## src/rtl/mastermind_pkg.sv

```systemverilog
// ============================================================================
// mastermind_pkg : shared constants, scorer state encoding, slot helpers
// Revision: 1.0
// ============================================================================
`default_nettype none

package mastermind_pkg;

  localparam int N_POS    = 4;
  localparam int COLOR_W  = 3;
  localparam int N_COLORS = 6;
  localparam int WORD_W   = N_POS * COLOR_W;
  localparam int CNT_W    = 3;

  localparam logic [COLOR_W-1:0] COLOR_EMPTY = '0;

  typedef enum logic [1:0] {
    ST_IDLE  = 2'd0,
    ST_EXACT = 2'd1,
    ST_COUNT = 2'd2,
    ST_DONE  = 2'd3
  } scorer_state_t;

  function automatic logic [COLOR_W-1:0] slot_of(input logic [WORD_W-1:0] word, input int idx);
    return COLOR_W'(word >> (idx * COLOR_W));
  endfunction

  function automatic logic color_legal(input logic [COLOR_W-1:0] color);
    return (color != COLOR_EMPTY) && (color <= COLOR_W'(N_COLORS));
  endfunction

endpackage

`default_nettype wire

```

## src/rtl/mastermind_scorer_if.sv

```systemverilog
// ============================================================================
// mastermind_scorer_if : request/result bundle; invalid exists only with
// GUESS_VALIDATE_EN.  Revision: 1.0
// ============================================================================
`default_nettype none

interface mastermind_scorer_if;
  import mastermind_pkg::*;

  logic                start;
  logic [WORD_W-1:0]   guess;
  logic [WORD_W-1:0]   answer;
  logic                busy;
  logic                done;
  logic [CNT_W-1:0]    exact;
  logic [CNT_W-1:0]    partial;
  logic                win;

`ifdef GUESS_VALIDATE_EN
  logic                invalid;

  modport master (output start, guess, answer,
                  input  busy, done, exact, partial, win, invalid);
  modport slave  (input  start, guess, answer,
                  output busy, done, exact, partial, win, invalid);
`else
  modport master (output start, guess, answer,
                  input  busy, done, exact, partial, win);
  modport slave  (input  start, guess, answer,
                  output busy, done, exact, partial, win);
`endif

endinterface

`default_nettype wire

```

## src/rtl/mastermind_color_count.sv

```systemverilog
// ============================================================================
// mastermind_color_count : combinational count of one colour across a word
// Revision: 1.0
// ============================================================================
`default_nettype none

module mastermind_color_count
  import mastermind_pkg::*;
(
  input  wire logic [WORD_W-1:0]  i_word,
  input  wire logic [COLOR_W-1:0] i_color,
  output logic      [CNT_W-1:0]   o_count
);

  always_comb begin
    o_count = '0;
    for (int i = 0; i < N_POS; i++) begin
      if (slot_of(i_word, i) == i_color) begin
        o_count = o_count + CNT_W'(1);
      end
    end
  end

endmodule

`default_nettype wire

```

## src/rtl/mastermind_scorer.sv

```systemverilog
// ============================================================================
// mastermind_scorer : multi-cycle Mastermind exact/partial scorer.
// Optional guess validation via GUESS_VALIDATE_EN.  Revision: 1.0
// ============================================================================
`default_nettype none

module mastermind_scorer
  import mastermind_pkg::*;
(
  input  wire logic          Clk,
  input  wire logic          Reset,
  mastermind_scorer_if.slave bus
);

  localparam logic [1:0]         POS_LAST = 2'(N_POS - 1);
  localparam logic [COLOR_W-1:0] C_FIRST  = COLOR_W'(1);
  localparam logic [COLOR_W-1:0] C_LAST   = COLOR_W'(N_COLORS);

  scorer_state_t      state_q, state_d;
  logic [WORD_W-1:0]  g_q, g_d, a_q, a_d;
  logic [1:0]         pos_q, pos_d;
  logic [COLOR_W-1:0] c_q, c_d;
  logic [CNT_W-1:0]   exact_acc_q, exact_acc_d;
  logic [3:0]         total_acc_q, total_acc_d;
  logic               busy_q, busy_d;
  logic               done_q, done_d;
  logic [CNT_W-1:0]   exact_q, exact_d;
  logic [CNT_W-1:0]   partial_q, partial_d;
  logic               win_q, win_d;
`ifdef GUESS_VALIDATE_EN
  logic               bad_q, bad_d;
  logic               invalid_q, invalid_d;
`endif

  logic [CNT_W-1:0]   ng, na, min_cnt;
  logic [3:0]         total_sum;
  logic [COLOR_W-1:0] g_slot, a_slot;

  mastermind_color_count u_count_guess (
    .i_word  (g_q),
    .i_color (c_q),
    .o_count (ng)
  );

  mastermind_color_count u_count_answer (
    .i_word  (a_q),
    .i_color (c_q),
    .o_count (na)
  );

  always_comb begin
    state_d     = state_q;
    g_d         = g_q;
    a_d         = a_q;
    pos_d       = pos_q;
    c_d         = c_q;
    exact_acc_d = exact_acc_q;
    total_acc_d = total_acc_q;
    done_d      = 1'b0;
    exact_d     = exact_q;
    partial_d   = partial_q;
    win_d       = win_q;
`ifdef GUESS_VALIDATE_EN
    bad_d       = bad_q;
    invalid_d   = invalid_q;
`endif

    g_slot    = slot_of(g_q, int'(pos_q));
    a_slot    = slot_of(a_q, int'(pos_q));
    min_cnt   = (ng < na) ? ng : na;
    total_sum = total_acc_q + {1'b0, min_cnt};

    case (state_q)
      ST_IDLE: begin
        if (bus.start) begin
          g_d         = bus.guess;
          a_d         = bus.answer;
          exact_acc_d = '0;
          total_acc_d = '0;
          pos_d       = '0;
`ifdef GUESS_VALIDATE_EN
          bad_d       = 1'b0;
`endif
          state_d     = ST_EXACT;
        end
      end

      ST_EXACT: begin
        if ((g_slot == a_slot) && color_legal(g_slot)) begin
          exact_acc_d = exact_acc_q + CNT_W'(1);
        end
`ifdef GUESS_VALIDATE_EN
        if (!color_legal(g_slot)) begin
          bad_d = 1'b1;
        end
`endif
        if (pos_q == POS_LAST) begin
          c_d     = C_FIRST;
          state_d = ST_COUNT;
        end else begin
          pos_d = pos_q + 2'd1;
        end
      end

      ST_COUNT: begin
        total_acc_d = total_sum;
        if (c_q == C_LAST) begin
          // Results are registered on entry to DONE so they are valid with done.
          state_d   = ST_DONE;
          done_d    = 1'b1;
          exact_d   = exact_acc_q;
          partial_d = CNT_W'(total_sum - {1'b0, exact_acc_q});
          win_d     = (exact_acc_q == CNT_W'(N_POS));
`ifdef GUESS_VALIDATE_EN
          invalid_d = bad_q;
          if (bad_q) begin
            exact_d   = '0;
            partial_d = '0;
            win_d     = 1'b0;
          end
`endif
        end else begin
          c_d = c_q + C_FIRST;
        end
      end

      ST_DONE: begin
        state_d = ST_IDLE;
      end

      default: begin
        state_d = ST_IDLE;
      end
    endcase

    busy_d = (state_d != ST_IDLE);
  end

  always_ff @(posedge Clk) begin
    if (Reset) begin
      state_q     <= ST_IDLE;
      g_q         <= '0;
      a_q         <= '0;
      pos_q       <= '0;
      c_q         <= '0;
      exact_acc_q <= '0;
      total_acc_q <= '0;
      busy_q      <= 1'b0;
      done_q      <= 1'b0;
      exact_q     <= '0;
      partial_q   <= '0;
      win_q       <= 1'b0;
`ifdef GUESS_VALIDATE_EN
      bad_q       <= 1'b0;
      invalid_q   <= 1'b0;
`endif
    end else begin
      state_q     <= state_d;
      g_q         <= g_d;
      a_q         <= a_d;
      pos_q       <= pos_d;
      c_q         <= c_d;
      exact_acc_q <= exact_acc_d;
      total_acc_q <= total_acc_d;
      busy_q      <= busy_d;
      done_q      <= done_d;
      exact_q     <= exact_d;
      partial_q   <= partial_d;
      win_q       <= win_d;
`ifdef GUESS_VALIDATE_EN
      bad_q       <= bad_d;
      invalid_q   <= invalid_d;
`endif
    end
  end

  assign bus.busy    = busy_q;
  assign bus.done    = done_q;
  assign bus.exact   = exact_q;
  assign bus.partial = partial_q;
  assign bus.win     = win_q;
`ifdef GUESS_VALIDATE_EN
  assign bus.invalid = invalid_q;
`endif

endmodule

`default_nettype wire

```

## src/flat_wrapper.sv

```systemverilog
// flat-port wrapper written by rule: the top's interface ports become plain ports
module mastermind_scorer_flat import mastermind_pkg::*;
  (Clk, Reset, bus_start, bus_guess, bus_answer, bus_busy, bus_done, bus_exact, bus_partial, bus_win);
  mastermind_scorer_if bus_i ();
  input  wire logic Clk;
  input  wire logic Reset;
  input wire logic [$bits(bus_i.start)-1:0] bus_start;
  input wire logic [$bits(bus_i.guess)-1:0] bus_guess;
  input wire logic [$bits(bus_i.answer)-1:0] bus_answer;
  output wire logic [$bits(bus_i.busy)-1:0] bus_busy;
  output wire logic [$bits(bus_i.done)-1:0] bus_done;
  output wire logic [$bits(bus_i.exact)-1:0] bus_exact;
  output wire logic [$bits(bus_i.partial)-1:0] bus_partial;
  output wire logic [$bits(bus_i.win)-1:0] bus_win;
  assign bus_i.start = bus_start;
  assign bus_i.guess = bus_guess;
  assign bus_i.answer = bus_answer;
  assign bus_busy = bus_i.busy;
  assign bus_done = bus_i.done;
  assign bus_exact = bus_i.exact;
  assign bus_partial = bus_i.partial;
  assign bus_win = bus_i.win;
  mastermind_scorer u_core (.Clk(Clk), .Reset(Reset), .bus(bus_i));
endmodule
```

## config.mk

```make
export PLATFORM = asap7
export DESIGN_NAME = mastermind_scorer_flat
export DESIGN_NICKNAME = d
export VERILOG_FILES = /design/src/rtl/mastermind_pkg.sv /design/src/rtl/mastermind_scorer_if.sv /design/src/rtl/mastermind_color_count.sv /design/src/rtl/mastermind_scorer.sv /design/src/flat_wrapper.sv
export SDC_FILE = /design/constraint.sdc
export NUM_CORES = 1
export LEC_CHECK = 0
export ABC_AREA = 1
export BUFFER_PORTS_ARGS = -buffer_cell BUFx4_ASAP7_75t_R
export CORE_AREA = 1 1 16.3 8.9
export CORNER = TC
export CTS_BUF_LIST = BUFx8_ASAP7_75t_R
export DETAILED_ROUTE_END_ITERATION = 6
export DIE_AREA = 0 0 17.3 9.9
export PLACE_DENSITY = 0.66
export SLEW_MARGIN = 20
export SYNTH_ARGS = -nofsm -noshare
export SYNTH_HDL_FRONTEND = slang
export SYNTH_SLANG_ARGS = --single-unit
```

## constraint.sdc

```tcl
# times in ps, capacitances in fF
create_clock -name Clk -period 1090 [get_ports Clk]
set_clock_uncertainty 20 [all_clocks]
set_input_delay 218 -clock Clk [delete_from_list [all_inputs] [get_ports Clk]]
set_output_delay 218 -clock Clk [all_outputs]
set_load 1 [all_outputs]
```

## Word-level counts from Yosys, hierarchy flattened

Cells that the tools add are included.
W data, S select, Z words.

- Flip-flop bits (word level): 47
- Output and inout port bits: 9

- $add $sub $neg: 11
- $mul: 1
- $lt $le $gt $ge: 2
- Equal/unequal tests: 20
- Shift-type cells: 2
- Multiplexer cells: 25
- Bitwise gates (word level): 1
- Reduce and logical (&&, ||, !) cells: 15

Operator list:

| kind | number |
|---|---|
| $shr A12 B32 Y3 | 2 |
| $mux W3 | 11 |
| $eq A3 B3 Y1 | 9 |
| $add A3 B1 Y3 const B | 8 |
| $pmux W3 S2 | 2 |
| $mux W2 | 5 |
| $reduce_and A3 Y1 | 3 |
| $pmux W2 S4 | 1 |
| $pmux W4 S2 | 1 |
| $reduce_bool A2 Y1 | 4 |
| $eq A2 B2 Y1 const B | 3 |
| $eq A3 B3 Y1 const B | 2 |
| $ne A2 B2 Y1 const B | 3 |
| $reduce_and A2 Y1 | 3 |
| $add A4 B3 Y4 | 1 |
| $mul A2 B2 Y4 const B | 1 |
| $mux W4 | 1 |
| $ne A2 B1 Y1 const B | 2 |
| $pmux W2 S2 | 1 |
| $le A3 B3 Y1 const B | 1 |
| $lt A3 B3 Y1 | 1 |
| $mux W1 | 3 |
| $reduce_bool A3 Y1 | 1 |
| $sub A3 B3 Y3 | 1 |
| other kinds (6) | 7 |

## Depth between registers and ports, before layout

Gate-level depths: netlist of run 1.

- Depth after elaboration: 12
- Gate-level depth with buffers: 18
- Gate-level depth less buffers: 17

## By module

From an unflattened synthesis of run 1, not the netlist that was laid out.

- Cells, all modules: 401
- Area total of the unflattened synthesis: 48.449 um2

Modules (own cells, without submodules):

| module | times used | cells each | area an instance (um2) | sequential area each (um2) |
|---|---|---|---|---|
| mastermind_scorer | 1 | 347 | 41.422 | 13.414 |
| mastermind_color_count at u_core.u_count_guess | 1 | 27 | 3.558 | 0.000 |
| mastermind_color_count at u_core.u_count_answer | 1 | 27 | 3.470 | 0.000 |

## Least setup slack after synthesis of run 1

Ideal clock, no wire load.

- Kind: register to register
- Start: register u_core.c_q[0]
- End: register u_core.partial_q[2], in the netlist u_core.bus.partial[2]
- Data arrival time: 554.3 ps
- Path slack: 495.9 ps
- Stages on the path, launching flop included: 18
- Path buffers: 1
- Clock period less this slack: 594.1 ps
- Path through: DFFHQNx1 > BUFx12f > XNOR2x1 > NAND2x2 > NOR2x2 > NAND2x1 > AOI21x1 > OAI21x1 > XOR2x1 > AOI21x1 > OAI21x1 > NOR2x1 > OAI21x1 > FAx1 > FAx1 > XOR2x2 > XNOR2x2 > AO21x1

- Word-level cells in the longest chain between the ends: 12
- Elaborated cells on any way between the ends: 28
- Those cells by class: add/sub: 8; order compare: 1; eq/ne: 9; mux: 9; reduce/logical: 1

Ends and longest elaborated chain:

| item | RTL line | text |
|---|---|---|
| from (decl) | mastermind_scorer.sv:22 | `logic [COLOR_W-1:0] c_q, c_d;` |
| from (signal assigned) | mastermind_scorer.sv:145 | `c_q <= '0;` |
| from (signal assigned) | mastermind_scorer.sv:162 | `c_q <= c_d;` |
| $eq A3 B3 Y1 | mastermind_color_count.sv:18 | `if (slot_of(i_word, i) == i_color) begin` |
| $mux W1 | mastermind_color_count.sv:18 |  |
| $add A3 B1 Y3 | mastermind_color_count.sv:19 | `o_count = o_count + CNT_W'(1);` |
| $mux W3 | mastermind_color_count.sv:18 |  |
| $add A3 B1 Y3 | mastermind_color_count.sv:19 |  |
| $mux W3 | mastermind_color_count.sv:18 |  |
| $add A3 B1 Y3 | mastermind_color_count.sv:19 |  |
| $mux W3 | mastermind_color_count.sv:18 |  |
| $lt A3 B3 Y1 | mastermind_scorer.sv:70 | `min_cnt = (ng < na) ? ng : na;` |
| $mux W3 | mastermind_scorer.sv:70 |  |
| $add A4 B3 Y4 | mastermind_scorer.sv:71 | `total_sum = total_acc_q + {1'b0, min_cnt};` |
| $sub A3 B3 Y3 | mastermind_scorer.sv:112 | `partial_d = CNT_W'(total_sum - {1'b0, exact_acc_q});` |
| to (signal assigned) | mastermind_scorer.sv:168 | `partial_q <= partial_d;` |
| to (decl) | mastermind_scorer.sv:28 | `logic [CNT_W-1:0] partial_q, partial_d;` |

Parallel ways exist; a longest one is shown, timed or not.
A chain may end at the register's enable or synchronous reset.

## Worst setup path in the final report of run 1

- Start: register u_core.c_q[1]
- End: register u_core.partial_q[2], in the netlist u_core.bus.partial[2]

Same word-level chain as after synthesis.

==> impl_metrics.yaml, run 1 <==
status:
  status: "complete, no violations"
floorplan:
  io_pins: 36
  die_w_um: 17.3
  fp.coreArea_um2: 115
  rows: 28
  start_util_pct: 40.0
  die_area_um2: 171
  die_y_um: 9.90
yosys:
  async_flop_share_pct: 0
  postSynthAreaPerCell_um2: 0.129
  syn-cell-area_um2: 46.0
  yosysUniqueCellTypes: 33
  syn_inst: 356
  synth-main-ff-cell: "DFFHQNx1"
  ys_warn_count: 1
  ys_seq_area_share_pct: 29.1
  ys_seq_elements: 46
  synth_fp_nets: 385
placement:
  gp_congestion: 0.550
  postPlaceCellArea_um2: 49.7
  dp_hpwl_um: 598
  port_buffers: 35
  dp.cells: 432
clock_network:
  cts_max_level: 2
  cts_tree: "done"
  ctsHoldBuffers: 0
  numCtsBuffers: 5
  cts-root-buf: "BUFx8"
  clk_latency_ps: 50
  clk_pin_slew_worst_paths_ps: 19
  clock_sink_count: 46
  cts_resized: 0
  cts_setup_buffers: 0
  cts_buffer_depth: 2
timing:
  fmax_mhz: 1540
  drv_slew: 0
  max-slew-margin-rel_pct: 30.5
  final-setup-viol-count: 0
  fin_setup_tns_ps: 0
  tightest_slew_ps: 222
  finalCriticalPeriod_ps: 650
  hold_viol: 0
  period_share_pct: 59.6
  rsz0062_at_grt: "no"
power_and_ir_drop:
  power.leakage_nw: 43.6
  powerDensity_mw_per_mm2: 2990
  peakVddDrop_mv: 0.781
  power_mw: 0.152
cells_and_area:
  drive_above_1_share_pct: 34.6
  antenna_cells: 0
  layout_commonest_cell: "DFFHQNx1"
  fin_nets: 412
  layout_common_cells: "DFFHQNx1, INVx1, AO21x1, BUFx4, NAND2x1"
  postLayoutCellArea_um2: 50.8
  fill_cells: 598
  layoutNonFillerInstCount: 440
  synthToLayoutAreaGrowth_pct: 10.4
  utilization_pct: 44.2
worst_setup_path:
  worstPathArrival_ps: 669
  path_cells: "XNOR2x1 -> NAND3x1 -> NAND2x1 -> AOI21x1 -> OAI21x1 -> XOR2x1 -> AOI21x1 -> OAI21x1 -> NOR2x1 -> OAI21x1 -> FAx1 -> FAx1 -> XOR2x2 -> XNOR2x2 -> AO21x1"
  crit_path_end_kind: "flip-flop"
  critPathMostFrequentCell: "OAI21x1"
  worstReg2RegStart: "u_core.c_q[1]$_SDFFE_PP0P_"
  r2r-end: "u_core.bus.partial[2]$_SDFFE_PP0P_"
  slowest_delay_ps: 112
  critical_path_class: "reg2reg"
  startpoint_type: "flip-flop"
  r2r_slack_ps: 440
  required_ps: 1109
  cp_slowest_cell: "DFFHQNx1"
  crit_path_max_fanout: 13
  crit_start: "u_core.c_q[1]$_SDFFE_PP0P_"
  reg2regPathDepth: 15
global_route:
  grt_pass1_wl_um: 1280
  grtUsageTotal_pct: 5.71
  overflow: 0
  grt_pass1_vias: 2698
  grt_start_max_net_pins: 49
drt:
  vias: 2920
  vias_per_cell: 6.64
  ant_nets: 0
  drtPass1Iterations: 2
  drc_errors: 0
  wl_per_cell_um: 1.72
  drt_wl_total_um: 756
  drtIter0Drc: 52
worst_hold_path:
  hold_depth: 1
  holdCritStartpoint: "u_core.bus.partial[1]$_SDFFE_PP0P_"
  min_path_type: "reg2reg"
  hold-path-endpoint: "u_core.bus.partial[1]$_SDFFE_PP0P_"
run:
  cap_violations: 0
routing by layer:
metal | vias up | routed length (um) | part of all wire, % | GRT usage, %
M5 | 0 | 23 | 3.0 | 1.70
M4 | 23 | 54 | 7.1 | 1.84
M2 | 1555 | 367 | 49 | 15.1
M3 | 118 | 310 | 41 | 9.38
M6 | 0 | 0 | 0 | 0
M7 | - | 0 | 0 | 0
M1 | 1224 | - | - | -
where the power goes:
group,switching (mW),total [mW],internal [mW]
Combinational,0.0326,0.0587,0.0261
Sequential,0.00411,0.0574,0.0533
Clock,0.0187,0.0356,0.0170
per-stage QoR:
stage | hold WS, ps | worst slack [ps]
2_1_floorplan | 31.4 | 496
3_3_place_gp | 33.4 | 444
3_5_place_dp | 33.9 | 436
4_1_cts | 33.9 | 437
5_1_grt | 36.1 | 410
6_report | 33.2 | 440
final cells by class:
type | instances | area (um2) | area share, %
Sequential cell | 46 | 13.4 | 26.4
Tap cell | 56 | 1.63 | 3.21
Timing Repair Buffer | 35 | 3.57 | 7.03
Clock inverter | 3 | 0.248 | 0.488
Multi-Input combinational cell | 254 | 29.3 | 57.6
Inverter | 41 | 1.81 | 3.56
Clock buffer | 5 | 0.875 | 1.72
critical path: cells and delay by family, from the launching register on:
| family | cells | cell delay, ps |
|---|---|---|
| AOI/OAI and AO/OA | 6 | 143 |
| xor gates and xnor gates | 4 | 153 |
| adders and majority gates | 2 | 137 |
| DFF | 1 | 112 |
| and+or+nand+nor | 3 | 67 |
worst max-delay path by stage:
stage | end | slack [ps] | depth (start not counted)
finish | u_core.bus.partial[2]$_SDFFE_PP0P_ | 440 | 15
global route | u_core.bus.partial[2]$_SDFFE_PP0P_ | 410 | 15
CTS | u_core.bus.partial[2]$_SDFFE_PP0P_ | 437 | 15
detailed placement | u_core.bus.partial[2]$_SDFFE_PP0P_ | 436 | 15
global placement | u_core.bus.partial[2]$_SDFFE_PP0P_ | 444 | 15
floorplan | u_core.bus.partial[2]$_SDFFE_PP0P_ | 496 | 17
sequential cells by signal (all words and copies together), names as in the netlist:
name	count
u_core.bus.win	1
u_core.bus.busy	1
u_core.pos_q	2
u_core.c_q	3
u_core.exact_acc_q	3
u_core.state_q	2
u_core.a_q	12
u_core.total_acc_q	3
u_core.bus.partial	3
u_core.bus.exact	3
u_core.bus.done	1
u_core.g_q	12
logic make-up (layout without fill, tap and decap cells):
kind of cell / count (synthesis) / in the layout / synth area share, %
AO/OA/AOI/OAI: 127 / 127 / 29.3
AND/OR/NAND/NOR: 83 / 83 / 18.7
buffers and inverters: 56 / 84 / 7.25
flip-flops: 46 / 46 / 29.1
XOR/XNOR: 41 / 41 / 14.5
adder cells (fa/ha/maj): 3 / 3 / 1.17
synthesized netlist by cell type, types with 3 or more instances:
cell	n	area, um2
BUFx2	12	0.875
NAND2x2	3	0.437
AND3x1	6	0.525
XNOR2x2	14	2.25
OA21x2	24	2.45
XOR2x2	20	3.21
OR3x1	4	0.350
INVx1	41	1.79
XNOR2x1	5	0.875
AND2x2	10	0.875
OAI21x1	18	2.10
AO21x1	35	3.06
NAND2x1	34	2.97
DFFHQNx1	46	13.4
OA211x2	12	1.40
AOI21x1	33	3.85
AO32x1	3	0.350
NAND3x1	4	0.642
NOR2x1	13	1.14
No activity file was read; power rests on OpenSTA's default activity.
==> inputs of run 2 (changes only) <==
- PLACE_DENSITY: 0.66 -> 0.68
- clock period: 1090 -> 550 ps (I/O delays scaled with it)
==> run 2 against run 1 <==
  * Wire length increased by 7.1%
  * Cell count increased by 6.1%
  * Core utilization up 2.4 points
  * Worst hold slack better by 0.77 ps
  * Critical path type unchanged
  * Largest cell class unchanged
  * Largest power group unchanged
==> impl_metrics.yaml, run 2 (synthesis results as in run 1) <==
drt:
  vias_per_cell: 6.66
  drtIter0Drc: 52
  wl_per_cell_um: 1.73
  drt_wl_total_um: 810
  vias: 3110
  drc_errors: 0
  drtPass1Iterations: 3
  ant_nets: 0
timing:
  rsz0062_at_grt: "yes"
  drv_slew: 0
  finalCriticalPeriod_ps: 540
  fmax_mhz: 1850
  hold_viol: 0
  hold_ws_ps: 33.9
  period_share_pct: 98.1
  max-slew-margin-rel_pct: 47.4
  tightest_slew_ps: 168
  final-setup-viol-count: 0
placement:
  postPlaceCellArea_um2: 51.0
  port_buffers: 35
  dp_hpwl_um: 632
  gp_congestion: 0.547
cells_and_area:
  drive_above_1_share_pct: 39.2
  synthToLayoutAreaGrowth_pct: 16.4
  fin_nets: 439
  multi_input_area_um2: 29.5
  layout_commonest_cell: "DFFHQNx1"
  reg_top3: "u_core.a_q x12, u_core.g_q x12"
  antenna_cells: 0
  fill_cells: 610
  regArea_um2: 13.4
  postLayoutCellArea_um2: 53.6
  utilization_pct: 46.5
  layout_common_cells: "DFFHQNx1, INVx1, AO21x1, BUFx4, AOI21x1"
clock_network:
  clk_latency_ps: 50
  clock_sink_count: 46
  clk_pin_slew_worst_paths_ps: 18
  cts_tree: "done"
  numCtsBuffers: 5
  cts-root-buf: "BUFx8"
  ctsHoldBuffers: 0
  cts_max_level: 2
  cts_buffer_depth: 2
worst_setup_path:
  cp_slowest_cell: "DFFHQNx1"
  crit_path_max_fanout: 6
  path_cells: "BUFx3 -> XNOR2x2 -> NAND3x1 -> NAND2x1 -> AOI21x1 -> OAI21x1 -> XNOR2x2 -> OAI21x1 -> NAND2x1 -> AOI21x1 -> OAI21x1 -> FAx1 -> BUFx3 -> FAx1 -> XOR2x2 -> XNOR2x2 -> AO21x1"
  critical_path_class: "reg2reg"
  startpoint_type: "flip-flop"
  worstPathArrival_ps: 565
  cp_top_family: "XOR/XNOR gates"
  worstReg2RegStart: "u_core.c_q[0]$_SDFFE_PP0P_"
  setup.worst_path.end: "u_core.bus.partial[2]$_SDFFE_PP0P_"
  required_ps: 575
  crit_path_end_kind: "flip-flop"
  cp.buffers_inverters: 2
  r2r-end: "u_core.bus.partial[2]$_SDFFE_PP0P_"
  crit_start: "u_core.c_q[0]$_SDFFE_PP0P_"
  slowest_delay_ps: 60
  reg2regPathDepth: 17
  r2r_slack_ps: 10
  cp_num_cells: 17
floorplan:
  start_util_pct: 40.0
  fp.coreArea_um2: 115
  rows: 28
  die_area_um2: 171
  io_pins: 36
  die_y_um: 9.90
  die_w_um: 17.3
run:
  cap_violations: 0
power_and_ir_drop:
  power.leakage_nw: 48.8
  power_mw: 0.314
  peakVddDrop_mv: 1.93
  powerDensity_mw_per_mm2: 5870
status:
  status: "complete, no violations"
global_route:
  grt_pass1_vias: 2888
  overflow: 0
  grt_pass1_wl_um: 1330
  grt_start_max_net_pins: 38
  grtUsageTotal_pct: 5.91
worst_hold_path:
  min_path_type: "reg2reg"
  holdCritStartpoint: "u_core.bus.partial[1]$_SDFFE_PP0P_"
[run 2: changes by cell type in the layout (fill, tap and decap cells not counted)]
cell,change
BUFx3,+22
BUFx6f,+5
NAND2x1,-3
NAND2x2,+3
INVx1,+2
INVx4,-2
[run 2: timing repair]
item | in CTS | in global routing
resized for setup | 0 | 5
setup buffers | 1 | 12
setup endpoints to repair | 1 | 2
gates cloned | 0 | 1
hold endpoints to repair | 0 | 0
pin swaps | 1 | 17
[run 2: routing by layer]
layer,wire (um),share of wire [%],track usage [%]
M4,54,6.7,1.75
M3,353,44,10.1
M5,24,3.0,1.44
M7,0,0,0
M6,0,0,0
M2,379,47,15.6
[run 2: how the worst min path moves through the flow]
| stage | end | slack [ps] | cells past startpoint |
|---|---|---|---|
| floorplan | u_core.bus.partial[1]$_SDFFE_PP0P_ | 31 | 1 |
| global placement | u_core.bus.partial[1]$_SDFFE_PP0P_ | 34 | 1 |
| detailed placement | u_core.bus.partial[1]$_SDFFE_PP0P_ | 35 | 1 |
| CTS | u_core.bus.partial[1]$_SDFFE_PP0P_ | 35 | 1 |
| global route | u_core.bus.partial[1]$_SDFFE_PP0P_ | 39 | 1 |
| finish | u_core.bus.partial[1]$_SDFFE_PP0P_ | 34 | 1 |
[run 2: where the power goes]
part / switching [mW] / internal, mW
Clock: 0.0336 / 0.0325
Sequential: 0.00705 / 0.106
Combinational: 0.0698 / 0.0655
[run 2: per-stage QoR]
step                instances  setup TNS [ps]  setup WS, ps
global placement          445           -12.1         -12.1
global route              467           -12.3         -12.3
CTS                       454               0          5.44
detailed placement        445           -19.2         -17.6
finish                    467               0          10.2
floorplan                 356           -38.8         -28.6
[run 2: cell type report]
| cell class | instances | share of cell area, % |
|---|---|---|
| clock buffers | 5 | 1.63 |
| multi-input cells | 254 | 55.0 |
| repair buffers | 62 | 11.6 |
| clock inverters | 3 | 0.299 |
| flip-flops and latches | 46 | 25.0 |
| inverters | 41 | 3.37 |
| well taps | 56 | 3.05 |
[run 2: worst register-to-register path: stages (launching register included)]
cell and delay (ps):
DFFHQNx1 60, BUFx3 30, XNOR2x2 39, NAND3x1 29, NAND2x1 23, AOI21x1 23
OAI21x1 24, XNOR2x2 39, OAI21x1 12, NAND2x1 20, AOI21x1 14, OAI21x1 23
FAx1 43, BUFx3 26, FAx1 18, XOR2x2 40, XNOR2x2 34, AO21x1 20
